**src/rtl/alu_multiciclo_pkg.sv**
```systemverilog
// Shared definitions for the multi-cycle ALU: opcodes, FSM states, overflow helpers.
package alu_multiciclo_pkg;

    localparam logic [3:0] OP_ADD = 4'd0;
    localparam logic [3:0] OP_SUB = 4'd1;
    localparam logic [3:0] OP_GTU = 4'd2;
    localparam logic [3:0] OP_AND = 4'd3;
    localparam logic [3:0] OP_OR  = 4'd4;
    localparam logic [3:0] OP_XOR = 4'd5;
    localparam logic [3:0] OP_GTS = 4'd6;
    localparam logic [3:0] OP_SLL = 4'd7;
    localparam logic [3:0] OP_SRL = 4'd8;
    localparam logic [3:0] OP_SRA = 4'd9;
    localparam logic [3:0] OP_MUL = 4'd10;

    typedef enum logic [1:0] {
        OCIOSO     = 2'd0,
        DESLOCA    = 2'd1,
        MULTIPLICA = 2'd2
    } estado_t;

    // Signed overflow of a + b, from the operand and result MSBs.
    function automatic logic ovf_soma(input logic a, input logic b, input logic r);
        return (~a & ~b & r) | (a & b & ~r);
    endfunction

    // Signed overflow of a - b, from the operand and result MSBs.
    function automatic logic ovf_sub(input logic a, input logic b, input logic r);
        return (a & ~b & ~r) | (~a & b & r);
    endfunction

endpackage

```
**src/rtl/alu_multiciclo_if.sv**
```systemverilog
// Request/response bundle between the control unit (master) and the ALU (slave).
interface alu_multiciclo_if #(
    parameter int WIDTH = 16
);
    logic             inicio;
    logic [3:0]       codop;
    logic [WIDTH-1:0] operando1;
    logic [WIDTH-1:0] operando2;
    logic             ocupado;
    logic             pronto;
    logic [WIDTH-1:0] resultado;
    logic             neg;
    logic             zero;
    logic             overflow;
    logic             carry;
    logic             invalido;

    modport master (
        output inicio, codop, operando1, operando2,
        input  ocupado, pronto, resultado, neg, zero, overflow, carry, invalido
    );

    modport slave (
        input  inicio, codop, operando1, operando2,
        output ocupado, pronto, resultado, neg, zero, overflow, carry, invalido
    );
endinterface

```
**src/rtl/alu_multiciclo_mult_seq.sv**
```systemverilog
// Sequential shift-add multiplier: WIDTH iterations after start, full 2*WIDTH product.
// done and produto are combinational so the caller can capture the product on the last iteration edge.
module alu_mult_seq #(
    parameter int WIDTH = 16
) (
    input  logic               clk,
    input  logic               rst_n,
    input  logic               start,
    input  logic [WIDTH-1:0]   a,
    input  logic [WIDTH-1:0]   b,
    output logic               done,
    output logic [2*WIDTH-1:0] produto
);
    localparam int CW = $clog2(WIDTH) + 1;

    logic [2*WIDTH-1:0] acc;
    logic [2*WIDTH-1:0] mcand;
    logic [WIDTH-1:0]   mplier;
    logic [CW-1:0]      cnt;
    logic               busy;
    logic [2*WIDTH-1:0] acc_next;

    // Partial product for the current multiplier bit.
    always_comb begin
        acc_next = mplier[0] ? (acc + mcand) : acc;
    end

    assign produto = acc_next;
    assign done    = busy && (cnt == CW'(1));

    // Load on start, then one multiplier bit per clock until the count runs out.
    always_ff @(posedge clk or negedge rst_n) begin
        if (!rst_n) begin
            acc    <= '0;
            mcand  <= '0;
            mplier <= '0;
            cnt    <= '0;
            busy   <= 1'b0;
        end else if (start) begin
            acc    <= '0;
            mcand  <= {{WIDTH{1'b0}}, a};
            mplier <= b;
            cnt    <= CW'(WIDTH);
            busy   <= 1'b1;
        end else if (busy) begin
            acc    <= acc_next;
            mcand  <= mcand << 1;
            mplier <= mplier >> 1;
            cnt    <= cnt - CW'(1);
            if (cnt == CW'(1)) begin
                busy <= 1'b0;
            end
        end
    end
endmodule

```
**src/rtl/alu_multiciclo.sv**
```systemverilog
// Multi-cycle execute-stage ALU: single-cycle logic/arith ops, iterative shifts, optional shift-add MUL.
//
// state      | meaning
// OCIOSO     | idle; accepts inicio, completes single-cycle ops directly
// DESLOCA    | shifting one bit per clock until the amount is consumed
// MULTIPLICA | waiting for the shift-add multiplier to finish
module alu_multiciclo
    import alu_multiciclo_pkg::*;
#(
    parameter int WIDTH  = 16,
    parameter int MUL_EN = 1
) (
    input  logic            clk,
    input  logic            rst_n,
    alu_multiciclo_if.slave bus
);
    localparam int SHW = $clog2(WIDTH);

    estado_t            estado;
    logic [WIDTH-1:0]   a, b;
    logic [WIDTH:0]     soma, dif;
    logic [WIDTH-1:0]   res_uc;
    logic               atualiza_oc, ov_uc, cy_uc, legal, iterativo;
    logic [SHW-1:0]     desloc;

    logic [WIDTH-1:0]   sh_reg, passo;
    logic [SHW-1:0]     sh_cnt;
    logic [3:0]         sh_op;

    logic [WIDTH-1:0]   resultado_r;
    logic               neg_r, zero_r, overflow_r, carry_r, ocupado_r, pronto_r, invalido_r;

    logic               mul_done;
    logic [2*WIDTH-1:0] produto;

    assign a      = bus.operando1;
    assign b      = bus.operando2;
    assign desloc = b[SHW-1:0];

    // Decode the incoming opcode and compute every single-cycle result.
    always_comb begin
        soma        = {1'b0, a} + {1'b0, b};
        dif         = {1'b0, a} - {1'b0, b};
        res_uc      = '0;
        atualiza_oc = 1'b0;
        ov_uc       = 1'b0;
        cy_uc       = 1'b0;
        legal       = 1'b1;
        iterativo   = 1'b0;
        case (bus.codop)
            OP_ADD: begin
                res_uc      = soma[WIDTH-1:0];
                atualiza_oc = 1'b1;
                ov_uc       = ovf_soma(a[WIDTH-1], b[WIDTH-1], soma[WIDTH-1]);
                cy_uc       = soma[WIDTH];
            end
            OP_SUB: begin
                res_uc      = dif[WIDTH-1:0];
                atualiza_oc = 1'b1;
                ov_uc       = ovf_sub(a[WIDTH-1], b[WIDTH-1], dif[WIDTH-1]);
                cy_uc       = dif[WIDTH];
            end
            OP_GTU:  res_uc = WIDTH'(a > b);
            OP_AND:  res_uc = a & b;
            OP_OR:   res_uc = a | b;
            OP_XOR:  res_uc = a ^ b;
            OP_GTS:  res_uc = WIDTH'($signed(a) > $signed(b));
            OP_SLL, OP_SRL, OP_SRA: begin
                res_uc    = a;
                iterativo = (desloc != '0);
            end
            OP_MUL: begin
                legal     = (MUL_EN != 0);
                iterativo = (MUL_EN != 0);
            end
            default: legal = 1'b0;
        endcase
    end

    // One-bit step of the shift in progress; SRA keeps replicating the MSB.
    always_comb begin
        case (sh_op)
            OP_SLL:  passo = sh_reg << 1;
            OP_SRL:  passo = sh_reg >> 1;
            default: passo = {sh_reg[WIDTH-1], sh_reg[WIDTH-1:1]};
        endcase
    end

    generate
        if (MUL_EN != 0) begin : g_mul
            logic mul_start;
            assign mul_start = (estado == OCIOSO) && bus.inicio && (bus.codop == OP_MUL);
            alu_mult_seq #(.WIDTH(WIDTH)) u_mult (
                .clk     (clk),
                .rst_n   (rst_n),
                .start   (mul_start),
                .a       (a),
                .b       (b),
                .done    (mul_done),
                .produto (produto)
            );
        end else begin : g_sem_mul
            assign mul_done = 1'b0;
            assign produto  = '0;
        end
    endgenerate

    // Control FSM with registered result, flags and handshake.
    always_ff @(posedge clk or negedge rst_n) begin
        if (!rst_n) begin
            estado      <= OCIOSO;
            sh_reg      <= '0;
            sh_cnt      <= '0;
            sh_op       <= OP_SLL;
            resultado_r <= '0;
            neg_r       <= 1'b0;
            zero_r      <= 1'b0;
            overflow_r  <= 1'b0;
            carry_r     <= 1'b0;
            ocupado_r   <= 1'b0;
            pronto_r    <= 1'b0;
            invalido_r  <= 1'b0;
        end else begin
            pronto_r   <= 1'b0;
            invalido_r <= 1'b0;
            case (estado)
                OCIOSO: begin
                    if (bus.inicio) begin
                        if (!legal) begin
                            resultado_r <= '0;
                            invalido_r  <= 1'b1;
                            pronto_r    <= 1'b1;
                        end else if (!iterativo) begin
                            resultado_r <= res_uc;
                            neg_r       <= res_uc[WIDTH-1];
                            zero_r      <= (res_uc == '0);
                            if (atualiza_oc) begin
                                overflow_r <= ov_uc;
                                carry_r    <= cy_uc;
                            end
                            pronto_r    <= 1'b1;
                        end else if (bus.codop == OP_MUL) begin
                            ocupado_r <= 1'b1;
                            estado    <= MULTIPLICA;
                        end else begin
                            sh_reg    <= a;
                            sh_cnt    <= desloc;
                            sh_op     <= bus.codop;
                            ocupado_r <= 1'b1;
                            estado    <= DESLOCA;
                        end
                    end
                end
                DESLOCA: begin
                    sh_reg <= passo;
                    sh_cnt <= sh_cnt - SHW'(1);
                    if (sh_cnt == SHW'(1)) begin
                        resultado_r <= passo;
                        neg_r       <= passo[WIDTH-1];
                        zero_r      <= (passo == '0);
                        pronto_r    <= 1'b1;
                        ocupado_r   <= 1'b0;
                        estado      <= OCIOSO;
                    end
                end
                MULTIPLICA: begin
                    if (mul_done) begin
                        resultado_r <= produto[WIDTH-1:0];
                        neg_r       <= produto[WIDTH-1];
                        zero_r      <= (produto[WIDTH-1:0] == '0);
                        overflow_r  <= |produto[2*WIDTH-1:WIDTH];
                        carry_r     <= 1'b0;
                        pronto_r    <= 1'b1;
                        ocupado_r   <= 1'b0;
                        estado      <= OCIOSO;
                    end
                end
                default: estado <= OCIOSO;
            endcase
        end
    end

    assign bus.resultado = resultado_r;
    assign bus.neg       = neg_r;
    assign bus.zero      = zero_r;
    assign bus.overflow  = overflow_r;
    assign bus.carry     = carry_r;
    assign bus.ocupado   = ocupado_r;
    assign bus.pronto    = pronto_r;
    assign bus.invalido  = invalido_r;
endmodule

```
**src/flat_wrapper.sv**
```systemverilog
// flat-port wrapper written by rule: the top's interface ports become plain ports
module alu_multiciclo_flat import alu_multiciclo_pkg::*;
#(
    parameter int WIDTH  = 16,
    parameter int MUL_EN = 1
)
  (clk, rst_n, bus_inicio, bus_codop, bus_operando1, bus_operando2, bus_ocupado, bus_pronto, bus_resultado, bus_neg, bus_zero, bus_overflow, bus_carry, bus_invalido);
  alu_multiciclo_if #(.WIDTH(WIDTH)) bus_i ();
  input  logic clk;
  input  logic rst_n;
  input wire logic [$bits(bus_i.inicio)-1:0] bus_inicio;
  input wire logic [$bits(bus_i.codop)-1:0] bus_codop;
  input wire logic [$bits(bus_i.operando1)-1:0] bus_operando1;
  input wire logic [$bits(bus_i.operando2)-1:0] bus_operando2;
  output wire logic [$bits(bus_i.ocupado)-1:0] bus_ocupado;
  output wire logic [$bits(bus_i.pronto)-1:0] bus_pronto;
  output wire logic [$bits(bus_i.resultado)-1:0] bus_resultado;
  output wire logic [$bits(bus_i.neg)-1:0] bus_neg;
  output wire logic [$bits(bus_i.zero)-1:0] bus_zero;
  output wire logic [$bits(bus_i.overflow)-1:0] bus_overflow;
  output wire logic [$bits(bus_i.carry)-1:0] bus_carry;
  output wire logic [$bits(bus_i.invalido)-1:0] bus_invalido;
  assign bus_i.inicio = bus_inicio;
  assign bus_i.codop = bus_codop;
  assign bus_i.operando1 = bus_operando1;
  assign bus_i.operando2 = bus_operando2;
  assign bus_ocupado = bus_i.ocupado;
  assign bus_pronto = bus_i.pronto;
  assign bus_resultado = bus_i.resultado;
  assign bus_neg = bus_i.neg;
  assign bus_zero = bus_i.zero;
  assign bus_overflow = bus_i.overflow;
  assign bus_carry = bus_i.carry;
  assign bus_invalido = bus_i.invalido;
  alu_multiciclo #(.WIDTH(WIDTH), .MUL_EN(MUL_EN)) u_core (.clk(clk), .rst_n(rst_n), .bus(bus_i));
endmodule
```
**config.mk**
```make
export PLATFORM = asap7
export DESIGN_NAME = alu_multiciclo_flat
export DESIGN_NICKNAME = d
export VERILOG_FILES = /design/src/rtl/alu_multiciclo_pkg.sv /design/src/rtl/alu_multiciclo_if.sv /design/src/rtl/alu_multiciclo_mult_seq.sv /design/src/rtl/alu_multiciclo.sv /design/src/flat_wrapper.sv
export SDC_FILE = /design/constraint.sdc
export NUM_CORES = 1
export LEC_CHECK = 0
export BUFFER_PORTS_ARGS = -buffer_cell BUFx2_ASAP7_75t_R
export CAP_MARGIN = 20
export CORE_MARGIN = 1.5
export CORE_UTILIZATION = 45
export CORNER = TC
export CTS_BUF_LIST = BUFx8_ASAP7_75t_R
export DETAILED_ROUTE_END_ITERATION = 6
export HOLD_SLACK_MARGIN = 15.0
export PLACE_DENSITY = 0.66
export SLEW_MARGIN = 20
export SYNTH_ARGS = -nofsm -noshare
export SYNTH_HDL_FRONTEND = slang
export SYNTH_SLANG_ARGS = --single-unit
```
**constraint.sdc**
```tcl
# times in ps, capacitances in fF
create_clock -name clk -period 530 [get_ports clk]
set_clock_uncertainty 10 [all_clocks]
set_input_delay 106 -clock clk [delete_from_list [all_inputs] [get_ports clk]]
set_output_delay 106 -clock clk [all_outputs]
set_load 3 [all_outputs]
```
**asap7_excerpts/config.mk**
```make
# Some lines of asap7/config.mk
# The design's config.mk overrides what is set with ?=.
export DONT_USE_CELLS          = *x1p*_ASAP7* *xp*_ASAP7*
export DONT_USE_CELLS          += SDF* ICG*
export PLACE_DENSITY ?= 0.60
export MIN_ROUTING_LAYER       ?= M2
export MIN_CLK_ROUTING_LAYER   ?= M4
export MAX_ROUTING_LAYER       ?= M7
```
**asap7_excerpts/tech.lef**
```lef
# Some lines of asap7/lef/asap7_tech_1x_201209.lef
LAYER M1
  TYPE ROUTING ;
  DIRECTION VERTICAL ;
  PITCH 0.036 ;
  WIDTH 0.018 ;
END M1
LAYER M2
  TYPE ROUTING ;
  DIRECTION HORIZONTAL ;
  WIDTH 0.018 ;
  PITCH 0.045 0.036 ;
END M2
LAYER M3
  TYPE ROUTING ;
  DIRECTION VERTICAL ;
  PITCH 0.036 ;
  WIDTH 0.018 ;
END M3
LAYER M4
  TYPE ROUTING ;
  DIRECTION HORIZONTAL ;
  PITCH 0.048 ;
  WIDTH 0.024 ;
END M4
LAYER M5
  TYPE ROUTING ;
  DIRECTION VERTICAL ;
  PITCH 0.048 ;
  WIDTH 0.024 ;
END M5
LAYER M6
  TYPE ROUTING ;
  DIRECTION HORIZONTAL ;
  PITCH 0.064 ;
  WIDTH 0.032 ;
END M6
LAYER M7
  TYPE ROUTING ;
  DIRECTION VERTICAL ;
  PITCH 0.064 ;
  WIDTH 0.032 ;
  TYPE ROUTING ;
  DIRECTION VERTICAL ;
END M7
# Some lines of asap7/lef/asap7sc7p5t_28_R_1x_220121a.lef
SITE asap7sc7p5t
  CLASS CORE ;
  SIZE 0.054 BY 0.270 ;
END asap7sc7p5t
```
**asap7_excerpts/setRC.tcl**
```tcl
# Some lines of asap7/setRC.tcl
# kohm/um and fF/um, for estimates until the routed wires are extracted.
set_layer_rc -layer M2 -resistance 4.62311E-02 -capacitance 1.84542E-01
set_layer_rc -layer M3 -resistance 3.63251E-02 -capacitance 1.53955E-01
set_layer_rc -layer M4 -resistance 2.03083E-02 -capacitance 1.89434E-01
set_layer_rc -layer M5 -resistance 1.93005E-02 -capacitance 1.71593E-01
set_layer_rc -layer M6 -resistance 1.18619E-02 -capacitance 1.76146E-01
set_layer_rc -layer M7 -resistance 1.25311E-02 -capacitance 1.47030E-01
set_wire_rc -signal -resistance 3.23151E-02 -capacitance 1.73323E-01
set_wire_rc -clock -resistance 5.13971E-02 -capacitance 1.44549E-01
```
**asap7_excerpts/cells.lib**
```liberty
/* An excerpt, not the whole library; the values are those that the flow read. It holds, for a
   selection of cell families, the type with the most total area after synthesis of the first run.
   Some cells of the worst setup path after synthesis of the first run are included. Delay tables
   are given for some arcs of that path. Of an arc's conditions, only those that set its delay on
   the path are kept. Units and nominal conditions, the same in each file, are given once.
   Everything else is left out. */
/* asap7/lib/NLDM/asap7sc7p5t_AO_RVT_TT_nldm_211120.lib.gz */
library (asap7sc7p5t_AO_RVT_TT_nldm_211120) {
  delay_model : table_lookup;
  capacitive_load_unit (1,ff);
  leakage_power_unit : "1pW";
  time_unit : "1ps";
  voltage_unit : "1V";
  nom_temperature : 25;
  nom_voltage : 0.7;
  operating_conditions (PVT_0P7V_25C) {
    process : 1;
    temperature : 25;
    voltage : 0.7;
  }
  lu_table_template (delay_template_7x7_x1) {
    variable_1 : input_net_transition;
    variable_2 : total_output_net_capacitance;
  }
  cell (AO21x1_ASAP7_75t_R) {
    area : 0.08748;
    pin (Y) {
      direction : output;
      function : "(A1 * A2) + (B)";
      max_capacitance : 46.08;
      timing () {
        related_pin : "B";
        timing_sense : positive_unate;
        timing_type : combinational;
        when : "(!A1 * A2)";
        cell_fall (delay_template_7x7_x1) {
          index_1 ("5, 10, 20, 40, 80, 160, 320");
          index_2 ("0.72, 1.44, 2.88, 5.76, 11.52, 23.04, 46.08");
          values ( \
            "20.81, 23.8612, 29.1279, 38.7999, 57.5879, 94.9455, 169.559", \
            "22.0584, 25.1099, 30.3734, 40.0511, 58.8442, 96.2096, 170.819", \
            "24.6174, 27.6486, 32.9208, 42.6057, 61.4042, 98.7667, 173.379", \
            "28.9417, 32.0751, 37.433, 47.1668, 65.987, 103.329, 177.942", \
            "35.149, 38.4277, 43.9538, 53.8348, 72.8262, 110.203, 184.794", \
            "44.1108, 47.6239, 53.3742, 63.4855, 82.4563, 120.003, 194.66", \
            "57.3373, 61.3034, 67.5283, 77.9373, 96.9572, 134.506, 209.271" \
          );
        }
      }
    }
    pin (A1) {
      direction : input;
      capacitance : 0.556025;
      rise_capacitance : 0.556025;
      fall_capacitance : 0.547479;
    }
    pin (A2) {
      direction : input;
      capacitance : 0.57002;
      rise_capacitance : 0.57002;
      fall_capacitance : 0.56961;
    }
    pin (B) {
      direction : input;
      capacitance : 0.570737;
      rise_capacitance : 0.56451;
      fall_capacitance : 0.570737;
    }
  }
}
/* asap7/lib/NLDM/asap7sc7p5t_INVBUF_RVT_TT_nldm_220122.lib.gz */
library (asap7sc7p5t_INVBUF_RVT_TT_nldm_211120) {
  lu_table_template (delay_template_7x7_x1) {
    variable_1 : input_net_transition;
    variable_2 : total_output_net_capacitance;
  }
  cell (BUFx2_ASAP7_75t_R) {
    area : 0.0729;
    pin (Y) {
      direction : output;
      function : "A";
      max_capacitance : 92.16;
      timing () {
        related_pin : "A";
        timing_sense : positive_unate;
        timing_type : combinational;
        cell_fall (delay_template_7x7_x1) {
          index_1 ("5, 10, 20, 40, 80, 160, 320");
          index_2 ("1.44, 2.88, 5.76, 11.52, 23.04, 46.08, 92.16");
          values ( \
            "18.469, 21.5177, 26.7805, 36.4587, 55.2937, 92.8053, 167.651", \
            "20.1543, 23.2247, 28.4881, 38.1668, 57.0363, 94.5265, 169.396", \
            "23.8343, 26.8191, 32.0155, 41.7962, 60.6564, 98.2173, 173.081", \
            "30.2713, 33.4216, 38.7057, 48.4234, 67.1997, 104.667, 179.54", \
            "39.1506, 42.5447, 48.1008, 57.9234, 76.8625, 114.324, 189.127", \
            "51.4428, 55.2048, 61.1634, 71.2342, 90.1515, 127.804, 202.553", \
            "67.8243, 72.1925, 78.8022, 89.4095, 108.375, 145.638, 220.33" \
          );
        }
      }
    }
    pin (A) {
      direction : input;
      capacitance : 0.534279;
      rise_capacitance : 0.534279;
      fall_capacitance : 0.53423;
    }
  }
}
/* asap7/lib/NLDM/asap7sc7p5t_OA_RVT_TT_nldm_211120.lib.gz */
library (asap7sc7p5t_OA_RVT_TT_nldm_211120) {
  cell (OA211x2_ASAP7_75t_R) {
    area : 0.11664;
    leakage_power () {
      value : 158.446;
    }
    pin (Y) {
      direction : output;
      function : "(A1 * B * C) + (A2 * B * C)";
      max_capacitance : 92.16;
    }
    pin (A1) {
      direction : input;
      capacitance : 0.488092;
      rise_capacitance : 0.483123;
      fall_capacitance : 0.488092;
    }
    pin (A2) {
      direction : input;
      capacitance : 0.516908;
      rise_capacitance : 0.516651;
      fall_capacitance : 0.516908;
    }
    pin (B) {
      direction : input;
      capacitance : 0.393812;
      rise_capacitance : 0.393812;
      fall_capacitance : 0.387549;
    }
    pin (C) {
      direction : input;
      capacitance : 0.404454;
      rise_capacitance : 0.404454;
      fall_capacitance : 0.395856;
    }
  }
}
/* asap7/lib/NLDM/asap7sc7p5t_SEQ_RVT_TT_nldm_220123.lib */
library (asap7sc7p5t_SEQ_RVT_TT_nldm_220123) {
  cell (DFFASRHQNx1_ASAP7_75t_R) {
    area : 0.37908;
    leakage_power () {
      value : 288.555;
    }
    pin (QN) {
      direction : output;
      function : "IQN";
      max_capacitance : 46.08;
    }
    pin (CLK) {
      direction : input;
      capacitance : 0.462899;
      rise_capacitance : 0.462899;
      fall_capacitance : 0.461096;
    }
    pin (D) {
      direction : input;
      capacitance : 0.561679;
      rise_capacitance : 0.561679;
      fall_capacitance : 0.558755;
    }
    pin (RESETN) {
      direction : input;
      capacitance : 0.73979;
      rise_capacitance : 0.73979;
      fall_capacitance : 0.737324;
    }
    pin (SETN) {
      direction : input;
      capacitance : 1.07945;
      rise_capacitance : 1.07724;
      fall_capacitance : 1.07945;
    }
    ff (IQN,IQNN) {
      clear : "!SETN";
      clocked_on : "CLK";
      next_state : "!D";
      preset : "!RESETN";
    }
  }
}
/* asap7/lib/NLDM/asap7sc7p5t_SIMPLE_RVT_TT_nldm_211120.lib.gz */
library (asap7sc7p5t_SIMPLE_RVT_TT_nldm_211120) {
  cell (AND2x2_ASAP7_75t_R) {
    area : 0.08748;
    leakage_power () {
      value : 149.786;
    }
    pin (Y) {
      direction : output;
      function : "(A * B)";
      max_capacitance : 92.16;
    }
    pin (A) {
      direction : input;
      capacitance : 0.483326;
      rise_capacitance : 0.483326;
      fall_capacitance : 0.470103;
    }
    pin (B) {
      direction : input;
      capacitance : 0.526322;
      rise_capacitance : 0.526025;
      fall_capacitance : 0.526322;
    }
  }
}
```
Use of the excerpt's cells after synthesis of the first run
{"lib_cell": "DFFASRHQNx1", "n": 135, "total_area_um2": 51.176}
{"lib_cell": "OA211x2", "n": 111, "total_area_um2": 12.947}
{"lib_cell": "AND2x2", "n": 144, "total_area_um2": 12.597}
{"lib_cell": "AO21x1", "n": 135, "total_area_um2": 11.810}
{"lib_cell": "BUFx2", "n": 114, "total_area_um2": 8.311}
{"lib_cell": "other types (40)", "n": 981, "total_area_um2": 101.812}
{"lib_cell": "total", "n": 1620, "total_area_um2": 198.652}

Worst setup path after synthesis of the first run, arc by arc
No wires, ideal clock.
{"block": "synth_path_start", "path_type": "input to register", "port_arrival_ps": 106.0}
{"lib_cell": "BUFx2", "arc": "A->Y", "edge_in_out": "fall->fall", "input_slew_ps": 0.0, "load_fF": 6.68, "cell_delay_ps": 26.6, "t_out_ps": 132.6}
{"lib_cell": "AND2x2", "arc": "A->Y", "edge_in_out": "fall->fall", "input_slew_ps": 26.6, "load_fF": 1.49, "cell_delay_ps": 27.7, "t_out_ps": 160.4}
{"lib_cell": "FAx1", "arc": "CI->CON", "edge_in_out": "fall->rise", "input_slew_ps": 10.5, "load_fF": 0.62, "cell_delay_ps": 19.4, "t_out_ps": 179.8}
{"lib_cell": "INVx1", "arc": "A->Y", "edge_in_out": "rise->fall", "input_slew_ps": 32.8, "load_fF": 2.86, "cell_delay_ps": 22.3, "t_out_ps": 202.1}
{"lib_cell": "FAx1", "arc": "CI->CON", "edge_in_out": "fall->rise", "input_slew_ps": 25.9, "load_fF": 0.62, "cell_delay_ps": 24.2, "t_out_ps": 226.2}
{"lib_cell": "INVx1", "arc": "A->Y", "edge_in_out": "rise->fall", "input_slew_ps": 35.8, "load_fF": 1.54, "cell_delay_ps": 17.3, "t_out_ps": 243.6}
{"lib_cell": "AO21x1", "arc": "B->Y", "edge_in_out": "fall->fall", "input_slew_ps": 19.0, "load_fF": 1.07, "cell_delay_ps": 25.8, "t_out_ps": 269.4}
{"lib_cell": "AO221x1", "arc": "B1->Y", "edge_in_out": "fall->fall", "input_slew_ps": 12.4, "load_fF": 0.86, "cell_delay_ps": 29.5, "t_out_ps": 298.9}
{"lib_cell": "OA211x2", "arc": "B->Y", "edge_in_out": "fall->fall", "input_slew_ps": 13.2, "load_fF": 2.37, "cell_delay_ps": 40.5, "t_out_ps": 339.4}
{"lib_cell": "AO211x2", "arc": "B->Y", "edge_in_out": "fall->fall", "input_slew_ps": 18.8, "load_fF": 1.91, "cell_delay_ps": 28.3, "t_out_ps": 367.6}
{"lib_cell": "OA211x2", "arc": "B->Y", "edge_in_out": "fall->fall", "input_slew_ps": 12.3, "load_fF": 0.55, "cell_delay_ps": 35.1, "t_out_ps": 402.8}
{"lib_cell": "OR4x1", "arc": "B->Y", "edge_in_out": "fall->fall", "input_slew_ps": 12.5, "load_fF": 0.40, "cell_delay_ps": 34.1, "t_out_ps": 436.8}
{"lib_cell": "OA211x2", "arc": "C->Y", "edge_in_out": "fall->fall", "input_slew_ps": 11.9, "load_fF": 1.59, "cell_delay_ps": 39.7, "t_out_ps": 476.5}
{"lib_cell": "AND2x2", "arc": "B->Y", "edge_in_out": "fall->fall", "input_slew_ps": 16.1, "load_fF": 0.55, "cell_delay_ps": 21.0, "t_out_ps": 497.6}
{"lib_cell": "OA21x2", "arc": "A1->Y", "edge_in_out": "fall->fall", "input_slew_ps": 7.4, "load_fF": 1.92, "cell_delay_ps": 25.6, "t_out_ps": 523.2}
{"lib_cell": "AOI21x1", "arc": "A2->Y", "edge_in_out": "fall->rise", "input_slew_ps": 13.0, "load_fF": 0.56, "cell_delay_ps": 11.7, "t_out_ps": 534.9}
{"block": "synth_capture", "arrival_ps": 534.9, "t_required_ps": 497.1, "setup_slack_ps": -37.8}

==> results.json, run 1 <==
{
  "status": "complete, no violations",
  "diodes": 0,
  "peakVddDrop_v": 0.00586,
  "rsz0062_at_grt": "true",
  "r2r_cells": 13,
  "nNetsFinal": 1885,
  "crit_type": "flop to flop",
  "hold_path_class": "input port to async pin",
  "start_util": 0.456,
  "dieArea_um2": 576,
  "crit_path_max_fanout": 5,
  "postCtsHoldBufs": 0,
  "synthArstFlopShare": 1.00,
  "fp.coreArea_um2": 436,
  "synth_area_um2": 199,
  "wl_m2_um": 1930,
  "routed_wl_um": 5100,
  "rows": 77,
  "synthTopCellsByArea": "DFFASRHQNx1 (26%), OA211x2 (6.5%), AND2x2 (6.3%)",
  "wire_per_inst_um": 2.54,
  "dp_hpwl_um": 3900,
  "synth.most_common_cell": "INVx1",
  "die_h_um": 24.0,
  "htreeDepth": 4,
  "cts_buffers": 17,
  "end_kind": "flop",
  "critical_path_arrival_ps": 568,
  "ys.flop_type": "DFFASRHQNx1",
  "overflow": 0,
  "ys_ff_latch": 135,
  "drc_errors": 0,
  "cp.required_ps": 580,
  "dr.pass1.iters": 4,
  "tns_ps": 0,
  "place.gp.congestion": 0.616,
  "yosysTopAreaCell": "DFFASRHQNx1",
  "grt_pass1_wl_um": 7780,
  "synth_warnings": 1,
  "clockBufferDepth": 2,
  "grt_util_all_layers": 0.105,
  "grt_pass1_vias": 14000,
  "fmax_ghz": 1.93,
  "min_period_over_period": 0.978,
  "io_buffers": 61,
  "wl_m4_um": 660,
  "power_mw": 3.23,
  "period_needed_ps": 518,
  "avgSynthCellArea_um2": 0.123,
  "via_per_inst": 7.99,
  "setup_ws_ps": 11.6,
  "synthTopCellsByCount": "INVx1 (147), AND2x2 (144), NAND2x1 (137)",
  "final_cell_count_no_fill": 2009,
  "dp.cells": 1971,
  "drive_above_1_share": 0.418,
  "wl_m3_um": 2430,
  "dieWidth_um": 24.0,
  "grt_max_degree": 105,
  "synth.top_cell.area_share": 0.258,
  "hold_viol_final": 0,
  "p_leak_nw": 161,
  "top_regs": "u_core.g_mul.u_mult.acc x32, u_core.g_mul.u_mult.mcand x32",
  "finalSetupViolations": 0,
  "synthCells": 1620,
  "start_kind": "flop",
  "area_growth_pct": 11.1,
  "cts_tree": "built",
  "power.density_nw_per_um2": 14600,
  "top_layer": "M5",
  "ant_nets": 0,
  "ctsRootBufferMaster": "BUFx8",
  "insertion_delay_ps": 70,
  "via_count": 16100,
  "relSlewSlack": 0.304,
  "netlist-cell-type-count": 45,
  "tightest_slew_ps": 223,
  "cap_violations": 0,
  "drtIter0Drc": 437,
  "seq_area_frac_synth": 0.258,
  "slew_violations": 0,
  "dp_slack_ps": -44.5,
  "ios": 62,
  "path_clk_slew_ps": 15,
  "clkSinkCount": 135
}
stage by stage:
| stage | hold WS [ps] | area, um2 | utilization |
|---|---|---|---|
| after detailed placement | 48.1 | 216 | 0.495 |
| after CTS | 47.8 | 220 | 0.505 |
| final | 44.8 | 221 | 0.507 |
| after global routing | 41.5 | 221 | 0.507 |
| after floorplan | 44.8 | 205 | - |
| after global placement | 47.6 | 216 | 0.495 |
cells by family (layout without fill, tap and decap cells):
family / Yosys count / count (layout) / synth area share
buf+inv: 264 / 365 / 0.0764
fa+ha+maj: 44 / 44 / 0.0305
compound gates: 494 / 494 / 0.287
simple gates: 575 / 575 / 0.262
other cells: 1 / 135 / 0.000220
xor+xnor: 107 / 107 / 0.0865
flops: 135 / 135 / 0.258
layout make-up:
cell class	instances	area (um2)
tie cells	135	5.90
fillers	2331	215
multi-input cells	1220	132
repair buffers	186	16.1
inverters	147	6.47
flip-flops and latches	135	51.2
clock buffers	20	3.50
clock inverters	12	0.744
well taps	154	4.49
critical path, cell delays in order, from the launching register on:
cell and delay (ps):
DFFASRHQNx1 64, NOR2x1 21, FAx1 28, MAJx2 38, OAI21x1 20, AOI211x1 40, OA21x2 40, OA211x2 39
OR5x1 44, AND3x2 21, XOR2x1 26, OR5x1 39, OR5x1 44, OA211x2 34
worst paths after layout:
path	start	endpoint	slack, ps
worst max-delay path	u_core.g_mul.u_mult.mcand[0]	u_core.bus.overflow	12
max in group asynchronous	rst_n	u_core.g_mul.u_mult.cnt[0]	317
worst max register to register	u_core.g_mul.u_mult.mcand[0]	u_core.bus.overflow	12
min in group clk	u_core.sh_reg[0]	u_core.sh_reg[0]	47
worst min register to register	u_core.sh_reg[0]	u_core.sh_reg[0]	47
worst min-delay path	rst_n	u_core.sh_cnt[1]	45
what timing repair did:
action | CTS | global route
hold endpoints to repair | 0 | 0
resized for setup | 0 | 2
pin swaps | 8 | 12
setup buffers | 2 | 3
setup endpoints to repair | 1 | 2
cells in the final DEF (no fill, tap or decap), types with 9 or more instances in the layout:
cell type    count
AO21x1         135
NOR2x1          69
INVx1          149
AND3x1          45
OA21x2          68
OAI21x1         35
BUFx8           20
AOI21x1         54
OR4x1           13
XNOR2x2         68
BUFx3          118
AO32x1          10
AND4x1          27
BUFx2           60
OA22x2           9
MAJx2           40
AND2x2         142
OA211x2        111
OR2x2           56
NAND2x1        137
DFFASRHQNx1    135
AOI22x1         11
AO221x1         13
AOI211x1        10
OR3x1           60
TIEHIx1        135
XOR2x2          37
layer usage:
metal,vias to the layer above,GRT usage
M7,-,0
M6,0,0
M5,0,0.0189
M4,74,0.0321
M3,1059,0.203
M2,9010,0.260
M1,5913,-
power breakdown:
group          switching [mW]  internal [mW]  total [mW]
registers               0.157          0.518       0.675
clock network           0.120          0.133       0.253
logic                    1.11           1.20        2.31
Note: power is estimated with default switching activity, not from simulation.
==> run 2: changes to the inputs <==
MAX_ROUTING_LAYER = M5   (was unset)
==> results.json, run 2 (synthesis results as in run 1) <==
{
  "p_leak_nw": 162,
  "grt_pass1_vias": 14100,
  "ctsRootBufferMaster": "BUFx8",
  "end_kind": "flop",
  "worst_r2r_endpoint": "u_core.bus.overflow",
  "top_regs": "u_core.g_mul.u_mult.acc x32, u_core.g_mul.u_mult.mcand x32",
  "hold_path_class": "input port to async pin",
  "fin_util": 0.508,
  "wl_m3_um": 2440,
  "dp_hpwl_um": 3900,
  "start_util": 0.456,
  "overflow": 0,
  "crit_type": "flop to flop",
  "grt_max_degree": 105,
  "via_per_inst": 8.02,
  "htreeDepth": 4,
  "finalSetupViolations": 0,
  "via_count": 16100,
  "ios": 62,
  "cp.required_ps": 579,
  "start_kind": "flop",
  "n_fill_cell": 2318,
  "path_clk_slew_ps": 17,
  "status": "complete, no violations",
  "nNetsFinal": 1884,
  "placed_area_um2": 216,
  "min_period_over_period": 0.967,
  "relSlewSlack": 0.310,
  "fp.coreArea_um2": 436,
  "area_growth_pct": 11.3,
  "wl_m2_um": 1990,
  "fmax_ghz": 1.95,
  "cp-startpoint": "u_core.g_mul.u_mult.mcand[0]",
  "power_mw": 3.24,
  "cts_buffers": 17,
  "slew_violations": 0,
  "mostFrequentLayoutCells": "INVx1 (145), AND2x2 (142), NAND2x1 (137)",
  "critical_path_arrival_ps": 562,
  "drive_above_1_share": 0.420,
  "layout_commonest_cell": "INVx1",
  "clkSinkCount": 135,
  "ant_nets": 0,
  "wl_m4_um": 620,
  "grt_pass1_wl_um": 7770,
  "dr.pass1.iters": 4,
  "r2r_cells": 14,
  "crit-reg2reg-launch": "u_core.g_mul.u_mult.mcand[0]",
  "grt_util_all_layers": 0.137,
  "diodes": 0,
  "insertion_delay_ps": 68,
  "power.density_nw_per_um2": 14700,
  "cts_tree": "built",
  "tightest_slew_ps": 221,
  "routed_wl_um": 5120,
  "drc_errors": 0,
  "dieWidth_um": 24.0,
  "place.gp.congestion": 0.695,
  "hold_viol_final": 0,
  "cap_violations": 0,
  "clockBufferDepth": 2,
  "design_area_um2": 221,
  "io_buffers": 61,
  "die_h_um": 24.0,
  "r2r_setup_slack_ps": 17,
  "period_needed_ps": 513,
  "drtIter0Drc": 444,
  "peakVddDrop_v": 0.00637,
  "crit_path_max_fanout": 5,
  "wire_per_inst_um": 2.55,
  "rows": 77,
  "dieArea_um2": 576,
  "rsz0062_at_grt": "true"
}
[run 2: cell count changes in the layout (fill, tap and decap cells not counted), sizes merged]
cell / before / now
BUF: 206 / 205
[run 2: layout make-up]
| type | count | area (um2) | area share |
|---|---|---|---|
| clock inverters | 12 | 0.919 | 0.00415 |
| multi-input cells | 1220 | 132 | 0.599 |
| inverters | 147 | 6.47 | 0.0293 |
| flip-flops and latches | 135 | 51.2 | 0.231 |
| tie cells | 135 | 5.90 | 0.0267 |
| clock buffers | 20 | 3.50 | 0.0158 |
| well taps | 154 | 4.49 | 0.0203 |
| repair buffers | 185 | 16.3 | 0.0735 |
[run 2: metal layers]
| metal | GRT usage | share of wire | vias up |
|---|---|---|---|
| M7 | - | 0 | - |
| M6 | - | 0 | 0 |
| M5 | 0.0189 | 0.014 | 0 |
| M4 | 0.0298 | 0.12 | 71 |
| M3 | 0.204 | 0.48 | 1073 |
| M2 | 0.260 | 0.39 | 9041 |
| M1 | - | - | 5911 |
[run 2: critical path, stage by stage (launching register included)]
cell and delay, ps:
DFFASRHQNx1 64, NOR2x1 21, FAx1 27, MAJx2 38, OAI21x1 17, AOI211x1 37
OA21x2 39, OA211x2 39, BUFx3 23, NOR2x1 10, OR4x1 19, XNOR2x2 36
OR5x1 42, OR5x1 45, OA211x2 34
[run 2: what timing repair did]
action / CTS / global route
gates cloned: 0 / 0
pin swaps: 8 / 14
hold buffers: 0 / 0
gates resized for setup: 0 / 2
setup endpoints to repair: 2 / 2
setup buffers: 2 / 2
[run 2: how the worst max path moves through the flow]
stage | to | slack, ps | cells after the start
final | u_core.bus.overflow | 17 | 14
after global routing | u_core.bus.overflow | -2 | 14
after CTS | u_core.bus.overflow | 3 | 13
after detailed placement | u_core.bus.resultado[15] | -44 | 16
after global placement | u_core.bus.resultado[15] | -44 | 16
after floorplan | u_core.bus.resultado[15] | -18 | 16
[run 2: where the power goes]
| group | switching, mW | leakage (nW) | internal (mW) |
|---|---|---|---|
| Clock | 0.127 | 5.77 | 0.136 |
| Combinational | 1.11 | 132 | 1.19 |
| Sequential | 0.158 | 24.4 | 0.518 |
[run 2: stage by stage]
stage               TNS, ps  cells  setup slack, ps  hold WS [ps]
floorplan             -49.0   1754            -17.7          44.8
global placement       -161   1971            -44.4          47.6
detailed placement     -167   1971            -44.2          48.1
CTS                       0   2005             2.76          47.8
global route          -1.74   2008            -1.74          24.0
finish                    0   2008             17.3          29.1
==> run 3: changes to the inputs <==
ABC_AREA = 1   (was unset)
CELL_PAD_IN_SITES_DETAIL_PLACEMENT = 1   (was unset)
CELL_PAD_IN_SITES_GLOBAL_PLACEMENT = 1   (was unset)
PLACE_DENSITY = unset   (was 0.66)
PLACE_DENSITY_LB_ADDON = 0.1   (was unset)
==> results.json, run 3 <==
{
  "synth_area_um2": 190,
  "tns_ps": 0,
  "io_buffers": 61,
  "cts_setup_buffers": 0,
  "postCtsHoldBufs": 0,
  "power.density_nw_per_um2": 10100,
  "diodes": 0,
  "synthTopCellsByArea": "DFFASRHQNx1 (27%), NOR2x1 (9.5%), AO21x1 (7.4%)",
  "p_leak_nw": 150,
  "min_period_over_period": 0.886,
  "status": "complete, no violations",
  "relSlewSlack": 0.289,
  "final_cell_count_no_fill": 1922,
  "crit_type": "flop to flop",
  "via_per_inst": 7.56,
  "routed_wl_um": 5120,
  "ys_ff_latch": 135,
  "drtIter0Drc": 236,
  "synthCells": 1580,
  "synth.top_cell.area_share": 0.270,
  "netlist-cell-type-count": 45,
  "hold_path_class": "input port to async pin",
  "cap_violations": 0,
  "ant_nets": 0,
  "synthArstFlopShare": 1.00,
  "setup_ws_ps": 60.5,
  "ys.flop_type": "DFFASRHQNx1",
  "grt_util_all_layers": 0.145,
  "cts_resized": 0,
  "yosysTopAreaCell": "DFFASRHQNx1",
  "top_regs": "u_core.g_mul.u_mult.acc x32, u_core.g_mul.u_mult.mcand x32",
  "synth.most_common_cell": "INVx1",
  "synthTopCellsByCount": "INVx1 (241), NOR2x1 (207), AO21x1 (160)",
  "dr.pass1.iters": 4,
  "insertion_delay_ps": 69,
  "drc_errors": 0,
  "clockBufferDepth": 2,
  "start_util": 0.458,
  "via_count": 14500,
  "holdWs_ps": 38.8,
  "dp.cells": 1890,
  "nNetsFinal": 1802,
  "fin_util": 0.500,
  "start_kind": "flop",
  "crit_path_max_fanout": 5,
  "tightest_slew_ps": 227,
  "slew_violations": 0,
  "hold_viol_final": 0,
  "area_growth_pct": 9.23,
  "ios": 62,
  "cts_tree": "built",
  "mostFrequentLayoutCells": "INVx1 (240), NOR2x1 (207), AO21x1 (160)",
  "cts_buffers": 17,
  "peakVddDrop_v": 0.00427,
  "cp.required_ps": 568,
  "dieArea_um2": 554,
  "die_h_um": 23.5,
  "critical_path_arrival_ps": 507,
  "grt_pass1_wl_um": 7690,
  "ctsRootBufferMaster": "BUFx8",
  "n_fill_cell": 2996,
  "htreeDepth": 4,
  "finalSetupViolations": 0,
  "layout_commonest_cell": "INVx1",
  "dp_slack_ps": 13.6,
  "grt_max_degree": 59,
  "period_needed_ps": 469,
  "rows": 75,
  "avgSynthCellArea_um2": 0.120,
  "wire_per_inst_um": 2.66,
  "clkSinkCount": 135,
  "rsz0062_at_grt": "false",
  "fmax_ghz": 2.13,
  "place.gp.congestion": 0.689,
  "grt_pass1_vias": 13300,
  "drive_above_1_share": 0.220,
  "end_kind": "flop",
  "dieWidth_um": 23.5,
  "overflow": 0,
  "path_clk_slew_ps": 19,
  "dp_hpwl_um": 4070,
  "fp.coreArea_um2": 414,
  "seq_area_frac_synth": 0.270,
  "synth_warnings": 1
}
-- run 3: cell count changes after synthesis, sizes merged, moves of 40 or more --
| cell | before | now |
|---|---|---|
| OR2 | 57 | 4 |
| BUF | 117 | 63 |
| OA21 | 68 | 28 |
| XNOR2 | 69 | 24 |
| AOI21 | 54 | 97 |
| OAI21 | 35 | 85 |
| INV | 147 | 261 |
| NOR2 | 69 | 210 |
| OA211 | 111 | 7 |
| AND2 | 144 | 98 |
| OR3 | 60 | 8 |
-- run 3: layout make-up --
type | instances | area (um2) | area share
multi-input combinational | 1120 | 121 | 0.586
sequential | 135 | 51.2 | 0.247
inverter | 261 | 11.8 | 0.0572
timing repair buffer | 89 | 7.28 | 0.0351
tie | 135 | 5.90 | 0.0285
tap | 150 | 4.37 | 0.0211
clock buffer | 17 | 2.97 | 0.0144
clock inverter | 15 | 2.27 | 0.0110
-- run 3: per-stage QoR --
step / area [um2] / total power [mW]
6_report: 207 / 2.10
5_1_grt: 207 / 2.18
4_1_cts: 207 / 2.11
3_5_place_dp: 202 / 1.82
3_3_place_gp: 202 / 1.81
2_1_floorplan: 195 / 1.63
-- run 3: layer usage --
layer,track usage,vias up,routed length (um)
M7,-,-,0
M6,-,0,0
M5,0.0232,0,105
M4,0.0256,69,409
M3,0.218,650,2450
M2,0.275,8379,2150
M1,-,5430,-
-- run 3: path summary, 6_finish.rpt --
path	start	end	slack, ps	depth (start not counted)
hold reg to reg	u_core.g_mul.u_mult.mcand[31]	u_core.g_mul.u_mult.mcand[31]	49	1
setup reg to reg	u_core.g_mul.u_mult.acc[1]	u_core.bus.overflow	61	16
hold / removal	rst_n	u_core.g_mul.u_mult.mcand[30]	39	1
max in group asynchronous	rst_n	u_core.bus.resultado[1]	306	2
setup / recovery	u_core.g_mul.u_mult.acc[1]	u_core.bus.overflow	61	16
min in group clk	u_core.g_mul.u_mult.mcand[31]	u_core.g_mul.u_mult.mcand[31]	49	1
-- run 3: power breakdown --
group	internal (mW)	leakage (nW)	switching [mW]
registers	0.434	21.3	0.146
clock network	0.128	6.21	0.151
logic	0.525	122	0.717
-- run 3: kinds of logic after synthesis --
kind of cell,after synthesis,synth area share
AND/OR/NAND/NOR,505,0.246
AO/OA/AOI/OAI,513,0.306
other,1,0.000231
buffers and inverters,324,0.0902
flip-flops,135,0.270
adder cells (fa/ha/maj),7,0.00638
XOR/XNOR,95,0.0808
-- run 3: critical path, cell delays in order (launching register included) --
cell and delay (ps):
DFFASRHQNx1 80, INVx1 32, FAx1 41, INVx1 28, NAND2x1 26, AOI21x1 18
AOI21x1 22, OAI21x1 26, AOI21x1 25, NAND2x1 14, AOI21x1 22, NOR3x1 20
NAND2x1 19, NOR2x1 14, NAND3x1 21, OAI21x1 17, NAND2x2 12
